===== src/rtl/mem_arbiter.sv =====
// mem_arbiter: single-port RAM arbiter between the fetch path (I) and the
// execute/data path (D). At most one grant per cycle; read data (or a store
// acknowledge) comes back exactly one cycle after the grant. A taken branch
// (i_flush_i) blocks a fetch grant and kills a fetch response in the same cycle.
//
// Ports:
//   m_clock, p_reset              clock, asynchronous active-high reset
//   i_valid_i/i_ready_o/i_addr_i  fetch request handshake and byte address
//   i_flush_i                     branch taken
//   i_rvalid_o/i_rdata_o          fetch response
//   d_valid_i/d_ready_o/d_addr_i  data request handshake and byte address
//   d_write_i/d_width_i/d_wdata_i store flag, access width, store data
//   d_rvalid_o/d_rdata_o          load data / store ack (rdata 0 on ack)
//   mem_*                         RAM port; mem_rdata_i valid the cycle after mem_en_o
//
// Build option: MEM_ARB_FAIR_EN enables the data-streak counter and the
// fairness override that grants a waiting fetch after MAX_DSTREAK data grants.
// Without it, data has strict priority and fetch can starve.

module mem_arbiter #(
  parameter int MAX_DSTREAK = 4
) (
  input  logic        m_clock,
  input  logic        p_reset,
  input  logic        i_valid_i,
  output logic        i_ready_o,
  input  logic [31:0] i_addr_i,
  input  logic        i_flush_i,
  output logic        i_rvalid_o,
  output logic [31:0] i_rdata_o,
  input  logic        d_valid_i,
  output logic        d_ready_o,
  input  logic [31:0] d_addr_i,
  input  logic        d_write_i,
  input  logic [1:0]  d_width_i,
  input  logic [31:0] d_wdata_i,
  output logic        d_rvalid_o,
  output logic [31:0] d_rdata_o,
  output logic        mem_en_o,
  output logic        mem_we_o,
  output logic [31:0] mem_addr_o,
  output logic [1:0]  mem_width_o,
  output logic [31:0] mem_wdata_o,
  input  logic [31:0] mem_rdata_i
);

  typedef enum logic [1:0] {
    NONE  = 2'd0,
    OWN_I = 2'd1,
    OWN_D = 2'd2
  } own_t;

  own_t own_r;
  logic wr_r;
  logic grant_i_s;
  logic grant_d_s;
  logic fair_s;

`ifdef MEM_ARB_FAIR_EN
  localparam logic [3:0] MAX_S = 4'(MAX_DSTREAK);
  logic [3:0] dstreak_r;
`endif

  // Grant decision; grants are suppressed while reset is held so the RAM
  // sees no access during reset.
  always_comb begin
`ifdef MEM_ARB_FAIR_EN
    fair_s = (dstreak_r == MAX_S) && i_valid_i && !i_flush_i;
`else
    fair_s = 1'b0;
`endif
    grant_i_s = 1'b0;
    grant_d_s = 1'b0;
    if (p_reset) begin
      grant_i_s = 1'b0;
      grant_d_s = 1'b0;
    end else if (d_valid_i && !fair_s) begin
      grant_d_s = 1'b1;
    end else if (i_valid_i && !i_flush_i) begin
      grant_i_s = 1'b1;
    end else begin
      grant_i_s = 1'b0;
      grant_d_s = 1'b0;
    end
  end

  assign i_ready_o = grant_i_s;
  assign d_ready_o = grant_d_s;

  // RAM port mux: follows the granted requester, all zero when idle.
  always_comb begin
    mem_en_o    = 1'b0;
    mem_we_o    = 1'b0;
    mem_addr_o  = 32'h0000_0000;
    mem_width_o = 2'b00;
    mem_wdata_o = 32'h0000_0000;
    if (grant_d_s) begin
      mem_en_o    = 1'b1;
      mem_we_o    = d_write_i;
      mem_addr_o  = d_addr_i;
      mem_width_o = d_width_i;
      mem_wdata_o = d_wdata_i;
    end else if (grant_i_s) begin
      mem_en_o    = 1'b1;
      mem_we_o    = 1'b0;
      mem_addr_o  = i_addr_i;
      mem_width_o = 2'b10;
      mem_wdata_o = 32'h0000_0000;
    end else begin
      mem_en_o    = 1'b0;
    end
  end

  // Response owner pipeline (1 deep) plus the data-streak counter.
  always_ff @(posedge m_clock or posedge p_reset) begin
    if (p_reset) begin
      own_r     <= NONE;
      wr_r      <= 1'b0;
`ifdef MEM_ARB_FAIR_EN
      dstreak_r <= 4'd0;
`endif
    end else begin
      if (grant_d_s) begin
        own_r <= OWN_D;
        wr_r  <= d_write_i;
      end else if (grant_i_s) begin
        own_r <= OWN_I;
        wr_r  <= 1'b0;
      end else begin
        own_r <= NONE;
        wr_r  <= 1'b0;
      end
`ifdef MEM_ARB_FAIR_EN
      // Counts data grants that overtook a waiting fetch; saturates at the cap.
      if (grant_i_s || !i_valid_i) begin
        dstreak_r <= 4'd0;
      end else if (grant_d_s && (dstreak_r != MAX_S)) begin
        dstreak_r <= dstreak_r + 4'd1;
      end else begin
        dstreak_r <= dstreak_r;
      end
`endif
    end
  end

  // Response steering; a flush in the response cycle drops a fetch response.
  always_comb begin
    i_rvalid_o = 1'b0;
    i_rdata_o  = 32'h0000_0000;
    d_rvalid_o = 1'b0;
    d_rdata_o  = 32'h0000_0000;
    case (own_r)
      OWN_I: begin
        i_rvalid_o = !i_flush_i;
        i_rdata_o  = mem_rdata_i;
      end
      OWN_D: begin
        d_rvalid_o = 1'b1;
        d_rdata_o  = wr_r ? 32'h0000_0000 : mem_rdata_i;
      end
      default: begin
        i_rvalid_o = 1'b0;
        d_rvalid_o = 1'b0;
      end
    endcase
  end

endmodule

===== config.mk =====
export PLATFORM = ihp-sg13g2
export DESIGN_NAME = mem_arbiter
export DESIGN_NICKNAME = d
export VERILOG_FILES = /design/src/rtl/mem_arbiter.sv
export SDC_FILE = /design/constraint.sdc
export NUM_CORES = 1
export LEC_CHECK = 0
export BUFFER_PORTS_ARGS = -buffer_cell sg13g2_buf_4
export CELL_PAD_IN_SITES_DETAIL_PLACEMENT = 1
export CELL_PAD_IN_SITES_GLOBAL_PLACEMENT = 1
export CORE_MARGIN = 24
export CORE_UTILIZATION = 17
export CTS_BUF_LIST = sg13g2_buf_8
export CTS_CLUSTER_DIAMETER = 200
export DETAILED_ROUTE_END_ITERATION = 8
export PLACE_DENSITY_LB_ADDON = 0.1
export SLEW_MARGIN = 5
export SYNTH_ARGS = -nofsm -noshare
export SYNTH_HDL_FRONTEND = slang
export SYNTH_SLANG_ARGS = --single-unit

===== constraint.sdc =====
create_clock -name m_clock -period 0.94 [get_ports m_clock]
set_input_delay 0.188 -clock m_clock [delete_from_list [all_inputs] [get_ports m_clock]]
set_output_delay 0.188 -clock m_clock [all_outputs]
set_load 0.01 [all_outputs]

==> reports/qor.csv, run 1 <==
metric;value;unit
ctsHoldBuffers;0;
ys_seq_area_frac;0.0629;
pre_cts_ws;-0.425;ns
ys_ff_latch;3;
cp-end-kind;output port;
cp_common_cell;nor2b_2;
drive_gt1_frac;0.675;
vias;2697;
grt_max_degree;9;
tightest_slew;0.184;ns
yosysTopAreaCellShare;0.381;
grt_setup_unrepaired;true;
pwr-share-comb;0.728;
route.metal4.wl;129;um
yosysUniqueCellTypes;16;
cpMaxStageDelayCell;dfrbpq_2;
drv_fanout;0;
p_int;1300;uW
layout_setup_ws;-0.202;ns
io_pins;272;
maxSlewViolCount;0;
wl_metal3;8.52;mm
crit_path_start_kind;flip-flop;
period_share;1.21;
p_per_area;207;mW/mm2
die-area;0.0273;mm2
clock.fmax;876;MHz
clk_pin_slew;0.02;ns
drtPass1Iterations;4;
routed_wirelength;19.3;mm
hold_viol_final;0;
die_height;165;um
clkSinkCount;3;
die_w;165;um
core_area;0.0133;mm2
switchingPower;461;uW
start_util;0.176;
multi_input_area;0.00202;mm2
fill_cells;859;
first_global_vias;2858;
crit_required;0.75;ns
pwr-share-seq;0.103;
cts_root_buf;buf_8;
wl_metal2;10.6;mm
syn-num-nets;372;
tap_cells;0;
cpPeakStageDelay;0.18;ns
synth_top_flop_cell;dfrbpq_1;
hpwlAfterDp;16.4;mm
grt_overflow;0;
crit_fanout;8;
routedWlPerCell;34.4;um
setup_viol;98;
area_growth;265;%
status;complete, but fails checks;
cts_buffer_depth;2;
maxCapViolations;0;
synth_top_cell_by_area;and2_1;
io_buffers;271;
worstHoldPathType;primary input to flip-flop;
netlist_instances;236;
ant_nets;0;
drc;0;
cp-startpoint;own_r[1];
track_usage;0.0876;
antenna_cells;0;
failed_checks;negative setup slack;
grt_pass1_wl;25.3;mm
avgSynthCellArea;9.90;um2
topRoutingLayerUsed;Metal4;
first_iter_violations;88;
post-synth-top-count-cell;and2_1;
htree_num_levels;1;
worstPathCellList;nor2b_2 > nor2b_2 > buf_8 > buf_2 > and2_1 > buf_4;
swShare;0.261;
pwr-share-clk;0.170;
post_drt_via_cell_ratio;4.82;
ys_warn_count;1;
rows;30;
cp.arrival;0.95;ns
gp_congestion;0.615;
ir_drop;9390;uV
whs;0.321;ns
crit_type;flip-flop to output port;
antenna_found_initial;0;
final_nets;697;
period_minus_slack;1.14;ns
synthTopCellsByCount;and2_1 (98), nor2b_1 (35), a22oi_1 (32), nor2_1 (32), buf_2 (10);
cts_tree;built;
leakage;0.387;uW
netlist_area;0.00234;mm2
synth_area_leaders;and2_1 (38%), a22oi_1 (15%), nor2b_1 (14%);
maxSlewHeadroom;0.927;
worstSetupEndpoint;d_rdata_o[16];
cts_buffers;3;
seqCellArea;151;um2
-- worst min-delay path by stage --
| stage | from | to | slack [ns] | depth (start not counted) |
|---|---|---|---|---|
| 2_1_floorplan | d_write_i | wr_r | 0.31 | 1 |
| 3_3_place_gp | d_write_i | wr_r | 0.42 | 3 |
| 3_5_place_dp | d_write_i | wr_r | 0.42 | 3 |
| 4_1_cts | d_write_i | wr_r | 0.29 | 3 |
| 5_1_grt | i_valid_i | own_r[0] | 0.34 | 4 |
| 6_report | i_valid_i | own_r[0] | 0.32 | 4 |
-- power groups by stage --
stage,Combinational (uW),Clock (uW),Sequential (uW)
CTS,1190,299,180
finish,1280,299,181
global placement,931,0,181
detailed placement,952,0,181
global route,1360,314,182
floorplan,295,0,180
-- through the flow --
step           total power [uW]  instance area, um2  std cells   util  TNS [ns]
4_1_cts                    1670                8070        558  0.607     -7.79
5_1_grt                    1860                8520        560  0.641    -14.31
6_report                   1760                8520        560  0.641     -9.57
2_1_floorplan               476                2340        236      -         0
3_3_place_gp               1110                6570        537  0.494     -6.23
3_5_place_dp               1130                6580        539  0.495    -12.03
-- placed cells by master, fill, tap and decap left out --
cell      synthesis  final
nor2_1           32     26
buf_1             8     18
and2_1           98     89
buf_16            0     21
nor2_2            1      7
a21oi_1           2      1
nor2b_1          35     11
nor2b_2           2     26
dfrbpq_1          3      1
a21oi_2           0      1
nand2_2           0      2
buf_2            10      8
dfrbpq_2          0      2
and2_2            0      9
inv_1             2      3
nor3_2            0      1
nand2b_1          1      1
buf_4             1    212
buf_8             6     89
a22oi_1          32     32
-- critical path: cells and delay by family, from the launching register on --
family                 cells  cell delay (ns)
and+or+nand+nor            3             0.35
DFF                        1             0.18
buffers and inverters      3             0.30
-- logic make-up (layout without fill, tap and decap cells) --
group,after synthesis,count (layout),synth area share
compound gates,34,34,0.156
buf+inv,27,351,0.135
flops,3,3,0.0629
simple gates,172,172,0.646
-- state kept, by name (all words and copies together) (netlist names) --
register  count
own_r         2
wr_r          1
-- cell type report --
class / instances / share of cell area
inverter: 2 / 0.00128
timing repair buffer: 345 / 0.735
sequential: 3 / 0.0177
clock buffer: 3 / 0.00831
clock inverter: 1 / 0.000639
multi-input combinational: 206 / 0.237
-- repair_timing --
action / 4_1_cts / 5_1_grt
setup endpoints to repair: 133 / 123
setup buffers: 16 / 7
pin swaps: 70 / 40
hold endpoints to repair: 0 / 0
resized for setup: 135 / 71
-- routing by layer --
layer / track usage / up-vias
Metal2: 0.220 / 1269
Metal1: - / 1412
Metal5: 0 / -
Metal4: 0.000672 / 0
Metal3: 0.139 / 16
No activity file was read; power rests on OpenSTA's default activity.
==> inputs of run 2 (changes only) <==
--- a/config.mk
+++ b/config.mk
@@ -10,7 +10,6 @@
 export CELL_PAD_IN_SITES_GLOBAL_PLACEMENT = 1
 export CORE_MARGIN = 24
 export CORE_UTILIZATION = 17
-export CTS_BUF_LIST = sg13g2_buf_8
 export CTS_CLUSTER_DIAMETER = 200
 export DETAILED_ROUTE_END_ITERATION = 8
 export PLACE_DENSITY_LB_ADDON = 0.1
==> constraint.sdc (replaced) <==
create_clock -name m_clock -period 0.94 [get_ports m_clock]
set_input_delay 0.094 -clock m_clock [delete_from_list [all_inputs] [get_ports m_clock]]
set_output_delay 0.094 -clock m_clock [all_outputs]
set_load 0.01 [all_outputs]
==> run 2 against run 1 <==
Compared with the run above:
- the run still ends with negative setup slack unresolved
- sequential share of layout area increased by 0.30 points
- final area fell by 16%
- fmax increased by 5.7%
==> reports/qor.csv, run 2 (synthesized netlist as in run 1, its figures left out) <==
metric;value;unit;change
cts_buffers;3;;unchanged
layout_setup_ws;-0.140;ns;+0.0616 ns
worstHoldPathType;primary input to flip-flop;;
layout_commonest_cell;buf_4;;
crit_required;0.85;ns;+0.10 ns
cp.arrival;0.99;ns;+0.04 ns
cp-end-kind;output port;;
wl_metal2;9.93;mm;-6.6%
largest_reg_flops;2;;unchanged
leakage;0.434;uW;+12%
period_minus_slack;1.08;ns;-0.0616 ns
setup_viol;63;;-36%
start_util;0.176;;unchanged
post_drt_via_cell_ratio;4.68;;-2.8%
period_share;1.15;;-0.0655
antenna_cells;0;;unchanged
cts_buffer_depth;2;;unchanged
routedWlPerCell;34.1;um;-0.98%
gp_congestion;0.611;;-0.63%
pre_cts_ws;-0.0184;ns;+0.407 ns
regMostFlops;own_r;;
tightest_slew;0.154;ns;-0.0299 ns
area_growth;208;%;
clk_pin_slew;0.03;ns;about the same
hold_viol_final;0;;unchanged
htree_num_levels;1;;unchanged
first_global_vias;2809;;-1.7%
maxCapViolations;0;;unchanged
maxSlewViolCount;0;;unchanged
largestRegisters;own_r (2), wr_r (1);;
grt_pass1_wl;24.1;mm;-4.9%
drc;0;;unchanged
hpwlAfterDp;16.1;mm;-1.7%
status;complete, but fails checks;;
wl_metal3;8.22;mm;-3.5%
cts_tree;built;;
tap_cells;0;;unchanged
first_iter_violations;77;;-13%
track_usage;0.0827;;-0.00490
ir_drop;2650;uV;-72%
route.metal4.wl;56;um;-57%
worst_hold_path.num_cells;2;;-2
layout_common_cells;buf_4 (224), and2_1 (92), buf_8 (66);;
clock.fmax;926;MHz;+5.7%
failed_checks;negative setup slack;;
crit_type;flip-flop to output port;;
grt_setup_unrepaired;true;;
grt_max_degree;9;;unchanged
core_area;0.0133;mm2;unchanged
rows;30;;unchanged
crit_path_start_kind;flip-flop;;
maxSlewHeadroom;0.939;;+0.0119
cts_root_buf;buf_4;;
die_w;165;um;unchanged
grt_overflow;0;;unchanged
drtPass1Iterations;4;;unchanged
p_per_area;189;mW/mm2;-8.6%
tns;-4.42;ns;+5.15 ns
io_buffers;271;;unchanged
io_pins;272;;unchanged
power;1360;uW;-23%
drive_gt1_frac;0.590;;-0.0851
die_height;165;um;unchanged
ant_nets;0;;unchanged
die-area;0.0273;mm2;unchanged
antenna_found_initial;0;;unchanged
vias;2500;;-7.3%
crit_fanout;7;;-1
clkSinkCount;3;;unchanged
routed_wirelength;18.2;mm;-5.6%
drv_fanout;0;;unchanged
final_nets;671;;-3.7%
run 2: cell count changes in the layout (fill, tap and decap cells not counted), moves of 2 or more:
cell     delta
buf_8      -23
nor2b_1    +21
nor2b_2    -21
buf_16     -19
buf_4      +12
nor2_1      +6
nor2_2      -6
and2_1      +3
and2_2      -3
buf_1       +2
buf_2       +2
nand2_1     +2
nand2_2     -2
run 2: layout make-up:
class                      count  area (um2)
inverter                       2        10.9
clock inverter                 1        5.44
timing repair buffer         319        5090
clock buffer                   3        43.5
multi-input combinational    206        1900
fill                         949        6090
sequential                     3         149
run 2: path summary, 6_finish.rpt:
check	start	to
max	own_r[1]	d_rdata_o[22]
min	d_write_i	wr_r
max in group asynchronous	p_reset	wr_r
min in group asynchronous	p_reset	own_r[0]
run 2: repair_timing:
| item | in CTS | in global routing |
|---|---|---|
| setup buffers | 8 | 0 |
| gates cloned | 0 | 0 |
| endpoints found under the hold margin | 0 | 0 |
| pin swaps | 22 | 30 |
| setup endpoints to repair | 56 | 84 |
| gates resized for setup | 37 | 50 |
| hold buffers | 0 | 0 |
run 2: worst max-delay path, stage by stage, from the launching register on:
cell      delay (ns)
dfrbpq_1        0.17
nor2b_2         0.12
nor2b_2         0.15
buf_8           0.11
buf_8           0.08
and2_1          0.11
buf_8           0.09
run 2: metal layers:
layer	global-route usage	up-vias	part of all wire
Metal5	0	-	0
Metal4	0	0	0.0031
Metal3	0.137	14	0.45
Metal2	0.201	1125	0.55
Metal1	-	1361	-
run 2: report_power, final:
group	internal [uW]	switching, uW	total, uW
registers	179	1.60	180
clock network	119	47.5	167
logic	673	342	1020
run 2: metrics by stage:
stage / util / hold WS (ns) / cell area (um2) / std cells
finish: 0.542 / 0.113 / 7200 / 534
global route: 0.542 / 0.123 / 7200 / 534
CTS: 0.510 / 0.114 / 6780 / 534
detailed placement: 0.478 / 0.277 / 6350 / 522
global placement: 0.478 / 0.265 / 6350 / 522
floorplan: - / 0.215 / 2340 / 236
==> inputs of run 3 (changes only) <==
--- a/config.mk
+++ b/config.mk
@@ -13,6 +13,7 @@
 export CTS_CLUSTER_DIAMETER = 200
 export DETAILED_ROUTE_END_ITERATION = 8
 export PLACE_DENSITY_LB_ADDON = 0.1
+export SKIP_LAST_GASP = 1
 export SLEW_MARGIN = 5
 export SYNTH_ARGS = -nofsm -noshare
 export SYNTH_HDL_FRONTEND = slang
==> run 3 against run 2 <==
Compared with the run above:
- the flow still finishes with violations (negative setup slack)
- non-clock buffer count unchanged
- worst setup slack improved by 0.028 ns
- fmax increased by 2.6%
- die area unchanged
- via count increased by 1.4%
- critical endpoint is now d_rdata_o[8]
- highest routed layer unchanged
==> reports/qor.csv, run 3 (synthesized netlist as in run 1, its figures left out) <==
metric;value;unit;change
io_buffers;271;;unchanged
p_per_area;190;mW/mm2;+0.33%
ir_drop;3640;uV;+37%
clkSinkCount;3;;unchanged
grt_pass1_wl;23.9;mm;-0.69%
cpMaxStageDelayCell;dfrbpq_1;;
grt_overflow;0;;unchanged
die-area;0.0273;mm2;unchanged
p_int;968;uW;-0.22%
dp.cells;522;;unchanged
crit_required;0.85;ns;about the same
cts_buffers;3;;unchanged
crit_type;flip-flop to output port;;
worst_hold_path.num_cells;2;;unchanged
cp.arrival;0.96;ns;-0.03 ns
drive_gt1_frac;0.588;;-0.00187
post_drt_via_cell_ratio;4.75;;+1.4%
worst-path-buf-inv;3;;unchanged
maxCapViolations;0;;unchanged
pre_cts_ws;-0.0184;ns;unchanged
switchingPower;394;uW;+0.72%
antenna_cells;0;;unchanged
seqCellArea;149;um2;unchanged
power;1360;uW;about the same
place_area;0.00635;mm2;unchanged
tap_cells;0;;unchanged
core_area;0.0133;mm2;unchanged
cp-startpoint;own_r[1];;
crit_fanout;8;;+1
leakage;0.434;uW;about the same
period_share;1.12;;-0.0295
pwr-share-comb;0.745;;about the same
routedWlPerCell;34.3;um;+0.76%
stdcell_area;0.00718;mm2;-0.28%
crit_path_start_kind;flip-flop;;
fill_cells;952;;+0.32%
io_pins;272;;unchanged
pwr-share-clk;0.122;;about the same
track_usage;0.0821;;-0.000552
routed_wirelength;18.3;mm;+0.76%
antenna_found_initial;0;;unchanged
grt_max_degree;9;;unchanged
layout_setup_ws;-0.113;ns;+0.0277 ns
cp_top_family;simple AND/OR/NAND/NOR gates;;
layout_commonest_cell;buf_4;;
period_minus_slack;1.05;ns;-0.0277 ns
largest_reg_flops;2;;unchanged
maxSlewHeadroom;0.937;;-0.00128
layout_common_cells;buf_4 (226), and2_1 (93), buf_8 (64);;
die_height;165;um;unchanged
final-instance-count-excl-fill;534;;unchanged
htree_num_levels;1;;unchanged
first_iter_violations;86;;+12%
clk_pin_slew;0.03;ns;about the same
worstHoldPathType;primary input to flip-flop;;
ant_nets;0;;unchanged
largestRegisters;own_r (2), wr_r (1);;
swShare;0.289;;+0.00194
die_w;165;um;unchanged
pwr-share-seq;0.132;;about the same
cts_buffer_depth;2;;unchanged
hold_viol_final;0;;unchanged
ctsHoldBuffers;0;;unchanged
clock.fmax;950;MHz;+2.6%
vias;2536;;+1.4%
regMostFlops;own_r;;
rows;30;;unchanged
multi_input_area;0.00189;mm2;about the same
area_growth;207;%;
cpPeakStageDelay;0.18;ns;about the same
drtPass1Iterations;4;;unchanged
min-delay-start;d_write_i;;
start_util;0.176;;unchanged
cts_tree;built;;
cts_root_buf;buf_4;;
gp_congestion;0.611;;unchanged
grt_setup_unrepaired;true;;
drv_fanout;0;;unchanged
worstPathCellList;nor2b_2 > nor2b_2 > buf_8 > buf_8 > and2_1 > buf_8;;
setup_viol;65;;+3.2%
cp.depth;6;;unchanged
final_nets;671;;unchanged
maxSlewViolCount;0;;unchanged
failed_checks;negative setup slack;;
hpwlAfterDp;16.1;mm;unchanged
cp_common_cell;buf_8;;
status;complete, but fails checks;;
tightest_slew;0.157;ns;+0.00321 ns
first_global_vias;2800;;-0.32%
drc;0;;unchanged
cp-end-kind;output port;;
==> run 3: cell count changes in the layout (fill, tap and decap cells not counted) <==
cell and delta:
and2_2 -1, and2_1 +1, buf_8 -2, buf_4 +2
==> run 3: power by group through the flow <==
stage / clock network, uW / logic [uW] / registers (uW)
2_1_floorplan: 0 / 295 / 180
3_3_place_gp: 0 / 898 / 181
3_5_place_dp: 0 / 914 / 181
4_1_cts: 169 / 973 / 179
5_1_grt: 179 / 1090 / 180
6_report: 167 / 1020 / 180
==> run 3: layer usage <==
layer,wire (um),part of all wire,track usage
Metal3,8260,0.45,0.137
Metal5,0,0,0
Metal2,10000,0.55,0.198
Metal4,71,0.0039,0
==> run 3: through the flow <==
| step | hold WS [ns] | utilization | TNS (ns) |
|---|---|---|---|
| floorplan | 0.215 | - | 0 |
| global placement | 0.265 | 0.478 | 0 |
| detailed placement | 0.277 | 0.478 | -0.192 |
| CTS | 0.114 | 0.508 | -2.14 |
| global route | 0.128 | 0.540 | -7.23 |
| finish | 0.118 | 0.540 | -3.80 |
==> run 3: repair_timing <==
action | in CTS | in global routing
endpoints found under the setup margin | 56 | 84
resized for setup | 32 | 52
pin swaps | 20 | 28
setup buffers | 8 | 0
==> run 3: cell type report <==
type | count | share of cell area
clock inverter | 1 | 0.000759
clock buffer | 3 | 0.00607
multi-input combinational | 206 | 0.264
timing repair buffer | 319 | 0.707
sequential | 3 | 0.0207
inverter | 2 | 0.00152
==> run 3: worst paths after layout <==
check	end	slack (ns)
max in group asynchronous	wr_r	0.69
setup / recovery	d_rdata_o[8]	-0.11
hold / removal	wr_r	0.12
min in group asynchronous	own_r[0]	0.23
